File: config.mk
export PLATFORM = ihp-sg13g2
export DESIGN_NAME = mem_block_mover
export DESIGN_NICKNAME = d
export VERILOG_FILES = /design/src/rtl/mem_block_mover_pkg.sv /design/src/rtl/mem_block_mover_addr_stepper.sv /design/src/rtl/mem_block_mover.sv
export SDC_FILE = /design/constraint.sdc
export NUM_CORES = 1
export LEC_CHECK = 0
export ABC_AREA = 1
export BUFFER_PORTS_ARGS = -buffer_cell sg13g2_buf_2
export CORE_ASPECT_RATIO = 0.9
export CORE_MARGIN = 18
export CORE_UTILIZATION = 57
export CTS_CLUSTER_DIAMETER = 100
export DETAILED_ROUTE_END_ITERATION = 10
export PLACE_DENSITY = 0.87
export SYNTH_ARGS = -nofsm -noshare
export SYNTH_HDL_FRONTEND = slang
export SYNTH_SLANG_ARGS = --single-unit
File: constraint.sdc
create_clock -name Clk -period 2.15 [get_ports Clk]
set_input_delay 0.5375 -clock Clk [delete_from_list [all_inputs] [get_ports Clk]]
set_output_delay 0.5375 -clock Clk [all_outputs]
set_load 0.1 [all_outputs]
File: src/rtl/mem_block_mover_pkg.sv
`default_nettype none
// ============================================================================
// Module      : mem_block_mover_pkg
// Description : Shared types for the data-memory block mover: FSM state,
//               transfer mode and pointer direction encodings.
// Revision    : 1.0 - initial release
// ============================================================================
package mem_block_mover_pkg;

    typedef enum logic [1:0] {
        IDLE  = 2'd0,
        READ  = 2'd1,
        WRITE = 2'd2,
        DONE  = 2'd3
    } state_t;

    typedef enum logic [0:0] {
        MODE_COPY = 1'b0,
        MODE_FILL = 1'b1
    } mode_t;

    typedef enum logic [0:0] {
        DIR_FWD = 1'b0,
        DIR_BWD = 1'b1
    } dir_t;

endpackage
`default_nettype wire

File: src/rtl/mem_block_mover_addr_stepper.sv
`default_nettype none
// ============================================================================
// Module      : addr_stepper
// Description : Loadable AW-bit address pointer. Load has priority over step;
//               a step moves the pointer by one, up or down, wrapping mod 2^AW.
// Ports       : Clk, Reset      - clock, synchronous active-high reset
//               i_load, i_load_val - load strobe and value
//               i_step, i_down  - step enable, 1 = decrement
//               o_ptr           - current pointer
// Revision    : 1.0 - initial release
// ============================================================================
module addr_stepper #(
    parameter int AW = 8
) (
    input  logic          Clk,
    input  logic          Reset,
    input  logic          i_load,
    input  logic [AW-1:0] i_load_val,
    input  logic          i_step,
    input  logic          i_down,
    output logic [AW-1:0] o_ptr
);

    localparam logic [AW-1:0] C_ONE = {{(AW-1){1'b0}}, 1'b1};

    logic [AW-1:0] r_ptr_q;
    logic [AW-1:0] w_ptr_d;

    always_comb begin
        w_ptr_d = r_ptr_q;
        if (i_load) begin
            w_ptr_d = i_load_val;
        end else if (i_step) begin
            w_ptr_d = i_down ? (r_ptr_q - C_ONE) : (r_ptr_q + C_ONE);
        end
    end

    always_ff @(posedge Clk) begin
        if (Reset) begin
            r_ptr_q <= '0;
        end else begin
            r_ptr_q <= w_ptr_d;
        end
    end

    assign o_ptr = r_ptr_q;

endmodule
`default_nettype wire

File: src/rtl/mem_block_mover.sv
`default_nettype none
// ============================================================================
// Module      : mem_block_mover
// Description : Bus-master engine for the single-port data memory performing
//               block copy (READ/WRITE pairs) or block fill (WRITE only).
// Ports       : Clk, Reset       - clock, synchronous active-high reset
//               Start, Mode, Src, Dst, Len, FillVal - request, sampled in IDLE
//               Busy, Done        - status (Done is a one-cycle pulse)
//               MemAddr, MemWriteEn, MemDataIn - memory command outputs
//               MemDataOut        - combinational memory read data
// Revision    : 1.0 - initial release
// ============================================================================
module mem_block_mover
    import mem_block_mover_pkg::*;
#(
    parameter int AW = 8,
    parameter int DW = 8
) (
    input  logic          Clk,
    input  logic          Reset,
    input  logic          Start,
    input  logic          Mode,
    input  logic [AW-1:0] Src,
    input  logic [AW-1:0] Dst,
    input  logic [AW-1:0] Len,
    input  logic [DW-1:0] FillVal,
    output logic          Busy,
    output logic          Done,
    output logic [AW-1:0] MemAddr,
    output logic          MemWriteEn,
    output logic [DW-1:0] MemDataIn,
    input  logic [DW-1:0] MemDataOut
);

    localparam logic [AW-1:0] C_ONE = {{(AW-1){1'b0}}, 1'b1};

    state_t        r_state_q, w_state_d;
    mode_t         r_mode_q,  w_mode_d;
    dir_t          r_dir_q,   w_dir_d;
    logic [AW-1:0] r_count_q, w_count_d;
    logic [DW-1:0] r_buf_q,   w_buf_d;
    logic [DW-1:0] r_fill_q,  w_fill_d;

    logic          w_load;
    logic          w_step;
    logic          w_backward;
    logic [AW-1:0] w_diff;
    logic [AW-1:0] w_src_start;
    logic [AW-1:0] w_dst_start;
    logic [AW-1:0] w_src_ptr;
    logic [AW-1:0] w_dst_ptr;

    // Walk backward only when a forward copy would overwrite source bytes
    // before they are read (destination starts inside the source range).
    assign w_diff      = Dst - Src;
    assign w_backward  = (Mode == MODE_COPY) && (Dst > Src) && (w_diff < Len);
    assign w_src_start = w_backward ? (Src + Len - C_ONE) : Src;
    assign w_dst_start = w_backward ? (Dst + Len - C_ONE) : Dst;

    always_comb begin
        w_state_d = r_state_q;
        w_mode_d  = r_mode_q;
        w_dir_d   = r_dir_q;
        w_count_d = r_count_q;
        w_buf_d   = r_buf_q;
        w_fill_d  = r_fill_q;
        w_load    = 1'b0;
        w_step    = 1'b0;
        case (r_state_q)
            IDLE: begin
                if (Start) begin
                    w_load    = 1'b1;
                    w_mode_d  = mode_t'(Mode);
                    w_dir_d   = w_backward ? DIR_BWD : DIR_FWD;
                    w_count_d = Len;
                    w_fill_d  = FillVal;
                    if (Len == '0) begin
                        w_state_d = DONE;
                    end else if (Mode == MODE_FILL) begin
                        w_state_d = WRITE;
                    end else begin
                        w_state_d = READ;
                    end
                end
            end
            READ: begin
                w_buf_d   = MemDataOut;
                w_state_d = WRITE;
            end
            WRITE: begin
                w_step    = 1'b1;
                w_count_d = r_count_q - C_ONE;
                if (r_count_q == C_ONE) begin
                    w_state_d = DONE;
                end else if (r_mode_q == MODE_COPY) begin
                    w_state_d = READ;
                end else begin
                    w_state_d = WRITE;
                end
            end
            DONE: begin
                w_state_d = IDLE;
            end
            default: begin
                w_state_d = IDLE;
            end
        endcase
    end

    always_ff @(posedge Clk) begin
        if (Reset) begin
            r_state_q <= IDLE;
            r_mode_q  <= MODE_COPY;
            r_dir_q   <= DIR_FWD;
            r_count_q <= '0;
            r_buf_q   <= '0;
            r_fill_q  <= '0;
        end else begin
            r_state_q <= w_state_d;
            r_mode_q  <= w_mode_d;
            r_dir_q   <= w_dir_d;
            r_count_q <= w_count_d;
            r_buf_q   <= w_buf_d;
            r_fill_q  <= w_fill_d;
        end
    end

    // Source pointer only moves on WRITE, so after a READ it still addresses
    // the byte just captured; both pointers advance together.
    addr_stepper #(.AW(AW)) u_src_ptr (
        .Clk        (Clk),
        .Reset      (Reset),
        .i_load     (w_load),
        .i_load_val (w_src_start),
        .i_step     (w_step),
        .i_down     (r_dir_q == DIR_BWD),
        .o_ptr      (w_src_ptr)
    );

    addr_stepper #(.AW(AW)) u_dst_ptr (
        .Clk        (Clk),
        .Reset      (Reset),
        .i_load     (w_load),
        .i_load_val (w_dst_start),
        .i_step     (w_step),
        .i_down     (r_dir_q == DIR_BWD),
        .o_ptr      (w_dst_ptr)
    );

    // Outputs decode registered state and pointers only.
    assign Busy       = (r_state_q != IDLE);
    assign Done       = (r_state_q == DONE);
    assign MemWriteEn = (r_state_q == WRITE);
    assign MemAddr    = (r_state_q == READ)  ? w_src_ptr :
                        (r_state_q == WRITE) ? w_dst_ptr : '0;
    assign MemDataIn  = (r_state_q != WRITE)      ? '0 :
                        (r_mode_q == MODE_FILL)   ? r_fill_q : r_buf_q;

endmodule
`default_nettype wire

## Word level (Yosys, flattened, before mapping)

Index checks and enable logic that the tools add are counted.

| operators by class | value |
|---|---|
| order comparisons | 2 |
| reduce and logical (&&, ||, !) cells | 9 |
| multiplexer cells | 24 |
| $add $sub $neg | 10 |
| bitwise operators | 1 |
| divide/modulo/power cells | 0 |
| multipliers | 0 |
| equal/unequal tests | 6 |
| shift operators | 0 |

Operators by type and width:

| kind | count |
|---|---|
| two-way mux 8 bit | 13 |
| subtractor 8 x 1 -> 8 bit, second input constant | 5 |
| adder 8 x 1 -> 8 bit, second input constant | 2 |
| adder 8 bit | 2 |
| case mux 8 bit (2 select lines) | 1 |
| two-way mux 2 bit | 5 |
| == test 8 x 1 -> 1 bit, second input constant | 1 |
| greater-than comparator 8 bit | 1 |
| zero test 8 bit | 1 |
| less-than comparator 8 bit | 1 |
| case mux 2 bit (4 select lines) | 1 |
| subtractor 8 bit | 1 |
| nonzero test 2 bit | 3 |
| == test 2 bit, second input constant | 2 |
| two-way mux 1 bit | 4 |
| != test 2 bit, second input constant | 2 |
| AND reduction 2 bit | 2 |
| == test 2 x 1 -> 1 bit, second input constant | 1 |
| logical AND 1 bit | 2 |
| zero test 2 bit | 1 |
| inverter 1 bit | 1 |

| storage, ports and cells | value |
|---|---|
| memory bits (writable) | 0 |
| memory bits (read-only) | 0 |
| latch bits | 0 |
| memories kept | 0 |
| logic and storage cells | 60 |
| bits in registers | 44 |
| output and inout port bits | 19 |
| input port bits | 44 |

## Longest topological paths before layout

Gate-level depths: netlist of the first run.

| logic depth | value |
|---|---|
| depth after elaboration | 5 |
| gate-level depth with buffers | 21 |
| mapped depth without buffers | 21 |

## Hierarchy

Synthesis of the first run repeated with hierarchy kept, for this count alone.

| unflattened totals | value |
|---|---|
| cell total of the unflattened synthesis | 619 |
| area, all modules | 7351.3 um^2 |

Modules (own cells, without submodules):

| module | sequential area each (um^2) | area each (um^2) | cells an instance | instances |
|---|---|---|---|---|
| mem_block_mover | 1371.7 | 5229.0 | 469 | 1 |
| addr_stepper | 391.9 | 1061.1 | 75 | 2 |

## Worst setup path after synthesis of the first run

OpenSTA, ideal clock, no wires.

| path | value |
|---|---|
| kind | register to output |
| start point | register r_state_q[1] |
| end point | output port MemDataIn[4] |
| data required time | 1.612 ns |
| arrival time | 1.739 ns |
| setup slack | -0.127 ns |
| stages on the path, launching flop included | 7 |
| buffers on the path | 2 |
| path through | dfrbpq_1 -> inv_1 -> nor2_1 -> buf_1 -> buf_1 -> o21ai_1 -> a21oi_1 |

| between the ends | value |
|---|---|
| word-level cells in the longest chain between the ends | 2 |

RTL lines:

| element | line | text |
|---|---|---|
| from (decl) | mem_block_mover.sv:37 | `state_t r_state_q, w_state_d;` |
| from (signal assigned) | mem_block_mover.sv:119 | `r_state_q <= w_state_d;` |
| != test 2 bit | mem_block_mover.sv:156 | `assign MemDataIn = (r_state_q != WRITE) ? '0 :` |
| two-way mux 8 bit | mem_block_mover.sv:156 |  |
| to (decl) | mem_block_mover.sv:31 | `output logic [DW-1:0] MemDataIn,` |

Every way passes these cells.

## Final worst setup path of the first run

| path | value |
|---|---|
| start point | register r_dir_q |
| end point | register u_src_ptr.r_ptr_q[7], in the netlist u_src_ptr.o_ptr[7] |

| between the ends | value |
|---|---|
| word-level cells in the longest chain between the ends | 3 |

RTL lines:

| element | line | text |
|---|---|---|
| from (decl) | mem_block_mover.sv:39 | `dir_t r_dir_q, w_dir_d;` |
| from (signal assigned) | mem_block_mover.sv:121 | `r_dir_q <= w_dir_d;` |
| two-way mux 8 bit | mem_block_mover_addr_stepper.sv:34 | `w_ptr_d = i_down ? (r_ptr_q - C_ONE) : (r_ptr_q + C_ONE);` |
| two-way mux 8 bit | mem_block_mover_addr_stepper.sv:33 | `end else if (i_step) begin` |
| two-way mux 8 bit | mem_block_mover_addr_stepper.sv:31 | `if (i_load) begin` |
| to (signal assigned) | mem_block_mover_addr_stepper.sv:42 | `r_ptr_q <= w_ptr_d;` |
| to (decl) | mem_block_mover_addr_stepper.sv:26 | `logic [AW-1:0] r_ptr_q;` |

Every way passes these cells. The select of a mux whose other input is x is not followed.
A chain may end at the register's enable or synchronous reset.

==> impl_metrics.csv, run 1 <==
group,metric,value,unit
yosys,ys_seq_elements,44,
min_path,min_path_cells,2,
sta,hold_viol,0,
worst_setup_path,crit_slowest_cell,"dfrbpq_1",
yosys,synth_area,0.007523,mm²
global_route,grt_use_metal4,0.2142,%
layout,mostFrequentLayoutCells,"nand2_1 (97), o21ai_1 (80), inv_1 (79)",
global_route,grt.overflow.total,0,
place,gp_congestion,0.4992,
cts,cts_sinks,44,
die,ios,63,
power,p_leak,309.7,nW
global_route,antenna_found_initial,0,
worst_setup_path,rr_worst_depth,11,
layout,regArea,0.002156,mm²
run_status,status,"complete, no violations",
sta,setup_viol,0,
worst_setup_path,timing.rr.end,"u_src_ptr.o_ptr[7]$_SDFFE_PP0P_",
routing,first_iter_violations,320,
power,peakVddDrop,5950,µV
die,taps,0,
cts,clock_latency,0.23,ns
sta,finClkSkew,0.007336,ns
cts,htree_levels,3,
worst_setup_path,timing_worst_setup_path_type,"flip-flop to flip-flop",
cts,clk_pin_slew_worst_paths,0.05,ns
sta,final.setup.worst_slack,0.2042,ns
worst_setup_path,critPathMaxStageDelay,0.26,ns
min_path,hold_end,"r_fill_q[0]$_SDFFE_PP0P_",
routing,dr.pass1.iters,5,
yosys,synthCells,631,
cts,cts_buffers,9,
cts,clockRootBuffer,"buf_4",
layout,multi_input_area,0.004480,mm²
layout,drive_above_1_share,14.97,%
worst_setup_path,cp-end-kind,"flip-flop",
die,dieArea,0.02278,mm²
sta,min_period,1.946,ns
cts,cts.path.max_buffers,2,
routing,viasPerCell,5.713,
yosys,syn_area_per_cell,11.92,µm²
yosys,synth_top_flop_cell,"dfrbpq_1",
routing,wire_per_inst,20.66,µm
layout,layout_commonest_cell,"nand2_1",
worst_setup_path,cp.required,2.26,ns
place,pre_cts_slack,0.03169,ns
sta,max_freq,0.5139,GHz
yosys,seq_area_frac_synth,28.65,%
routing,ant_nets,0,
layout,final_util,65.89,%
worst_setup_path,path_cells,"buf_1 -> inv_1 -> o21ai_1 -> nand2b_1 -> a21oi_1 -> a21oi_1 -> o21ai_1 -> a21oi_1 -> o21ai_1 -> nand2_1 -> a21oi_2",
place,place_hpwl,12910,µm
yosys,synth.distinct_cells,30,
worst_setup_path,worst-endpoint-arrival,2.06,ns
global_route,grt_pass1_vias,4163,
place,port-buffer-count,62,
die,die_w,157.1,µm
min_path,worstHoldStart,"r_fill_q[0]$_SDFFE_PP0P_",
min_path,min_path_type,"flip-flop to flip-flop",
layout,area_delta_synth_final,11.70,%
layout,fill_cells,697,
cts,cts_setup_buffers,0,
global_route,grt_pass1_wl,25030,µm
sta,drv_fanout,0,
cts,cts_tree,"built",
layout,num_antenna_cells,0,
worst_setup_path,critPathLaunchType,"flip-flop",
cts,hold_buffers,0,
power,powerDensity,280.9,mW/mm²
worst_setup_path,worstReg2RegStart,"r_dir_q$_SDFFE_PP0P_",
sta,max-slew-margin-rel,90.85,%
global_route,grt_use_total,9.323,%
sta,tns,0,ns
worst_setup_path,path_max_fanout,8,
cts,cts.repair.resized,0,
die,die_h,145.0,µm
routing,detail_route.drc_violations,0,
routing,num_vias,4313,
die,num_rows,28,
yosys,synth_warnings,1,
flow_run,drv_cap,0,
die,coreArea,0.01275,mm²
global_route,grt_use_metal3,13.95,%
sta,worst_pin_slew,0.2294,ns
sta,fin_crit_sh,90.50,%
worst_setup_path,reg2reg_slack,0.20,ns
die,initial_core_util,58.99,%
layout,final_nets,797,
global_route,busiest_layer,"Metal2",
sta,rsz0062_at_grt,"false",
global_route,use_metal2,24.10,%
routing,wl,15600,µm
sta,final-max-slew-violation-count,0,
global_route,grt_max_degree,9,
-- layout make-up --
type	instances	area share, %
multi-input cells	476	53.31
tie cells	44	3.800
clock inverters	4	0.2591
flip-flops and latches	44	25.65
clock buffers	9	1.555
inverters	78	5.118
repair buffers	100	10.30
-- synth_stat cells, types with 4 or more instances --
library cell	instances	share of area, %
nand2_1	97	9.4
dfrbpq_1	44	29
a221oi_1	4	0.77
xnor2_1	41	7.9
buf_8	6	1.9
nand2b_1	28	3.4
a21oi_2	12	2.3
nand4_1	4	0.58
nand3_1	22	2.7
buf_1	17	1.6
xor2_1	11	2.1
a22oi_1	4	0.58
nor2_1	61	5.9
nor3_1	10	1.2
nor2_2	4	0.58
buf_2	4	0.48
nand2_2	15	2.2
o21ai_1	80	9.6
nor2b_1	6	0.72
inv_1	75	5.4
a21oi_1	70	8.4
-- per-layer routing --
| layer | wire (µm) | vias to the layer above |
|---|---|---|
| Metal1 | - | 2263 |
| Metal2 | 8127 | 1857 |
| Metal3 | 6365 | 191 |
| Metal4 | 1101 | 2 |
| Metal5 | 4 | - |
-- state kept, by name, summed over array words and instances, names as in the netlist --
register	flops
u_src_ptr.o_ptr	8
r_state_q	2
r_count_q	8
r_dir_q	1
r_mode_q	1
r_buf_q	8
r_fill_q	8
u_dst_ptr.o_ptr	8
-- where the power goes --
group          internal, mW  switching [mW]
registers              1.23          0.0487
logic                 0.256           0.482
clock network         0.160           0.187
total                  1.64           0.718
-- worst max-delay path, delay by kind of cell (launching register included) --
kind | cells | cell delay [ns]
and+or+nand+nor | 2 | 0.27
DFF | 1 | 0.26
buffers and inverters | 2 | 0.36
AOI/OAI and AO/OA | 7 | 0.94
-- worst max path at each step --
stage | start | to | slack, ns
global placement | Dst[0] | u_dst_ptr.o_ptr[7]$_SDFFE_PP0P_ | 0.11
finish | r_dir_q$_SDFFE_PP0P_ | u_src_ptr.o_ptr[7]$_SDFFE_PP0P_ | 0.20
floorplan | r_state_q[1]$_SDFFE_PP0P_ | MemAddr[0] | 0.11
CTS | r_state_q[1]$_SDFFE_PP0P_ | MemDataIn[5] | 0.23
global route | r_state_q[1]$_SDFFE_PP0P_ | MemDataIn[4] | 0.06
detailed placement | Dst[0] | u_dst_ptr.o_ptr[7]$_SDFFE_PP0P_ | 0.03
-- kinds of logic (layout without fill, tap and decap cells) --
group                  after synthesis  after routing  share of synthesized area [%]
flip-flops                          44             44                          28.65
buffers and inverters              110            191                          11.92
XOR/XNOR                            52             52                          10.03
other                                1             44                        0.09648
AO/OA/AOI/OAI                      170            170                          21.75
AND/OR/NAND/NOR                    254            254                          27.55
-- stage by stage --
step / hold WS, ns / std cells / cell area [µm²] / power, mW
after floorplan: 0.2662 / 674 / 7851 / 1.858
after global placement: 0.2772 / 742 / 8250 / 1.983
after detailed placement: 0.2810 / 742 / 8250 / 2.016
after CTS: 0.2935 / 755 / 8402 / 2.360
after global routing: 0.3094 / 755 / 8402 / 2.489
final: 0.2950 / 755 / 8402 / 2.361
(Power assumes the default switching activity.)
==> run 2: changes to the inputs <==
--- a/config.mk
+++ b/config.mk
@@ -12,7 +12,7 @@
 export CORE_UTILIZATION = 57
 export CTS_CLUSTER_DIAMETER = 100
 export DETAILED_ROUTE_END_ITERATION = 10
-export PLACE_DENSITY = 0.87
+export PLACE_DENSITY = 0.82
 export SYNTH_ARGS = -nofsm -noshare
 export SYNTH_HDL_FRONTEND = slang
 export SYNTH_SLANG_ARGS = --single-unit
==> run 2 against run 1 <==
Against the previous run: design area decreased by 0.35%; final cell count decreased by 0.13%; register-to-register slack improved by 0.096 ns; core utilization decreased by 0.23 points; sequential share of layout area increased by 0.089 points; die area unchanged; worst hold slack got worse by 0.0014 ns; clock skew increased by 0.0020 ns; largest power group unchanged; critical path type is now flip-flop to output pin; critical endpoint is now MemDataIn[3].
==> impl_metrics.csv, run 2 (synthesis gave the netlist of run 1 again) <==
group,metric,value,unit
sta,final-max-slew-violation-count,0,
routing,wl,15820,µm
worst_setup_path,worst-endpoint-arrival,1.43,ns
run_status,status,"complete, no violations",
global_route,grt_max_degree,9,
die,coreArea,0.01275,mm²
sta,tns,0,ns
power,peakVddDrop,5154,µV
cts,hold_buffers,0,
die,num_rows,28,
global_route,grt.overflow.total,0,
place,place_hpwl,12930,µm
place,dp.cells,741,
sta,worst_pin_slew,0.2564,ns
cts,clk_pin_slew_worst_paths,0.05,ns
layout,regArea,0.002156,mm²
worst_setup_path,cp.required,1.61,ns
sta,finClkSkew,0.009287,ns
global_route,grt_use_total,9.341,%
sta,fin_crit_sh,91.42,%
power,p_leak,304.0,nW
worst_setup_path,reg2reg_slack,0.30,ns
layout,area_delta_synth_final,11.31,%
cts,cts_buffers,9,
worst_setup_path,path_cells,"inv_1 -> nor2_1 -> buf_1 -> buf_1 -> o21ai_1 -> a21oi_1 -> buf_2",
sta,max_freq,0.5088,GHz
layout,final_util,65.67,%
die,dieArea,0.02278,mm²
sta,max-slew-margin-rel,89.77,%
flow_run,drv_cap,0,
place,placed_area,0.008221,mm²
worst_setup_path,critPathMaxStageDelay,0.24,ns
routing,first_iter_violations,268,
cts,cts_sinks,44,
cts,cts.repair.resized,0,
cts,cts_tree,"built",
routing,wire_per_inst,20.98,µm
cts,cts_setup_buffers,0,
sta,hold_viol,0,
place,port-buffer-count,62,
routing,num_vias,4406,
routing,ant_nets,0,
sta,final.setup.worst_slack,0.1846,ns
die,taps,0,
layout,layout_commonest_cell,"nand2_1",
worst_setup_path,timing_worst_setup_path_type,"flip-flop to output pin",
worst_setup_path,cp-end-kind,"output pin",
sta,drv_fanout,0,
routing,viasPerCell,5.844,
layout,num_antenna_cells,0,
power,powerDensity,282.7,mW/mm²
layout,drive_above_1_share,14.85,%
die,die_w,157.1,µm
cts,cts.path.max_buffers,2,
worst_setup_path,crit_top_cell,"buf_1",
routing,detail_route.drc_violations,0,
die,ios,63,
sta,hold_ws,0.2936,ns
die,initial_core_util,58.99,%
layout,mostFrequentLayoutCells,"nand2_1 (97), o21ai_1 (80), inv_1 (79)",
worst_setup_path,path_max_fanout,8,
routing,dr.pass1.iters,4,
die,die_h,145.0,µm
place,gp_congestion,0.4878,
layout,fill_cells,726,
layout,multi_input_area,0.004480,mm²
cts,clock_latency,0.23,ns
worst_setup_path,critPathLaunchType,"flip-flop",
sta,min_period,1.965,ns
global_route,grt_pass1_vias,4367,
layout,finalNonFillerCells,754,
layout,final_nets,796,
sta,setup_viol,0,
power,finalPower,2.367,mW
worst_setup_path,crit_slowest_cell,"buf_2",
layout,final_area,0.008373,mm²
place,pre_cts_slack,-0.006031,ns
cts,clockRootBuffer,"buf_4",
global_route,grt_pass1_wl,25220,µm
sta,rsz0062_at_grt,"false",
cts,htree_levels,3,
global_route,antenna_found_initial,0,
min_path,min_path_type,"flip-flop to flip-flop",
run 2: cell types whose count changed in the layout (fill, tap and decap cells not counted), sizes merged:
cell / delta
buf: -1
run 2: power by group:
group	total, mW	switching, mW	internal, mW
clock	0.355	0.195	0.160
sequential	1.28	0.0511	1.23
combinational	0.735	0.483	0.252
run 2: critical path: cells and delay by family, from the launching register on:
family	cells	cell delay [ns]
buffers and inverters	4	0.71
AO/OA/AOI/OAI	2	0.21
flip-flops	1	0.20
AND/OR/NAND/NOR	1	0.07
run 2: routing by layer:
metal   GRT usage (%)  routed length, µm  up-vias
Metal1              -                  -     2268
Metal2          23.31               8317     1985
Metal3          14.44               6657      151
Metal4         0.4868                826        2
Metal5              0                 19        -
run 2: path summary, 6_finish.rpt:
kind                        startpoint                         endpoint  cells past startpoint
min           r_fill_q[7]$_SDFFE_PP0P_         r_fill_q[7]$_SDFFE_PP0P_                      2
max          r_state_q[1]$_SDFFE_PP0P_                     MemDataIn[3]                      7
min reg2reg   r_fill_q[7]$_SDFFE_PP0P_         r_fill_q[7]$_SDFFE_PP0P_                      2
max reg2reg       r_dir_q$_SDFFE_PP0P_  u_src_ptr.o_ptr[7]$_SDFFE_PP0P_                     12
run 2: area by class of cell:
class	count	share of cell area [%]
multi-input combinational	476	53.50
timing repair buffer	99	9.989
clock buffer	9	1.560
clock inverter	4	0.2600
sequential	44	25.74
tie	44	3.814
inverter	78	5.135
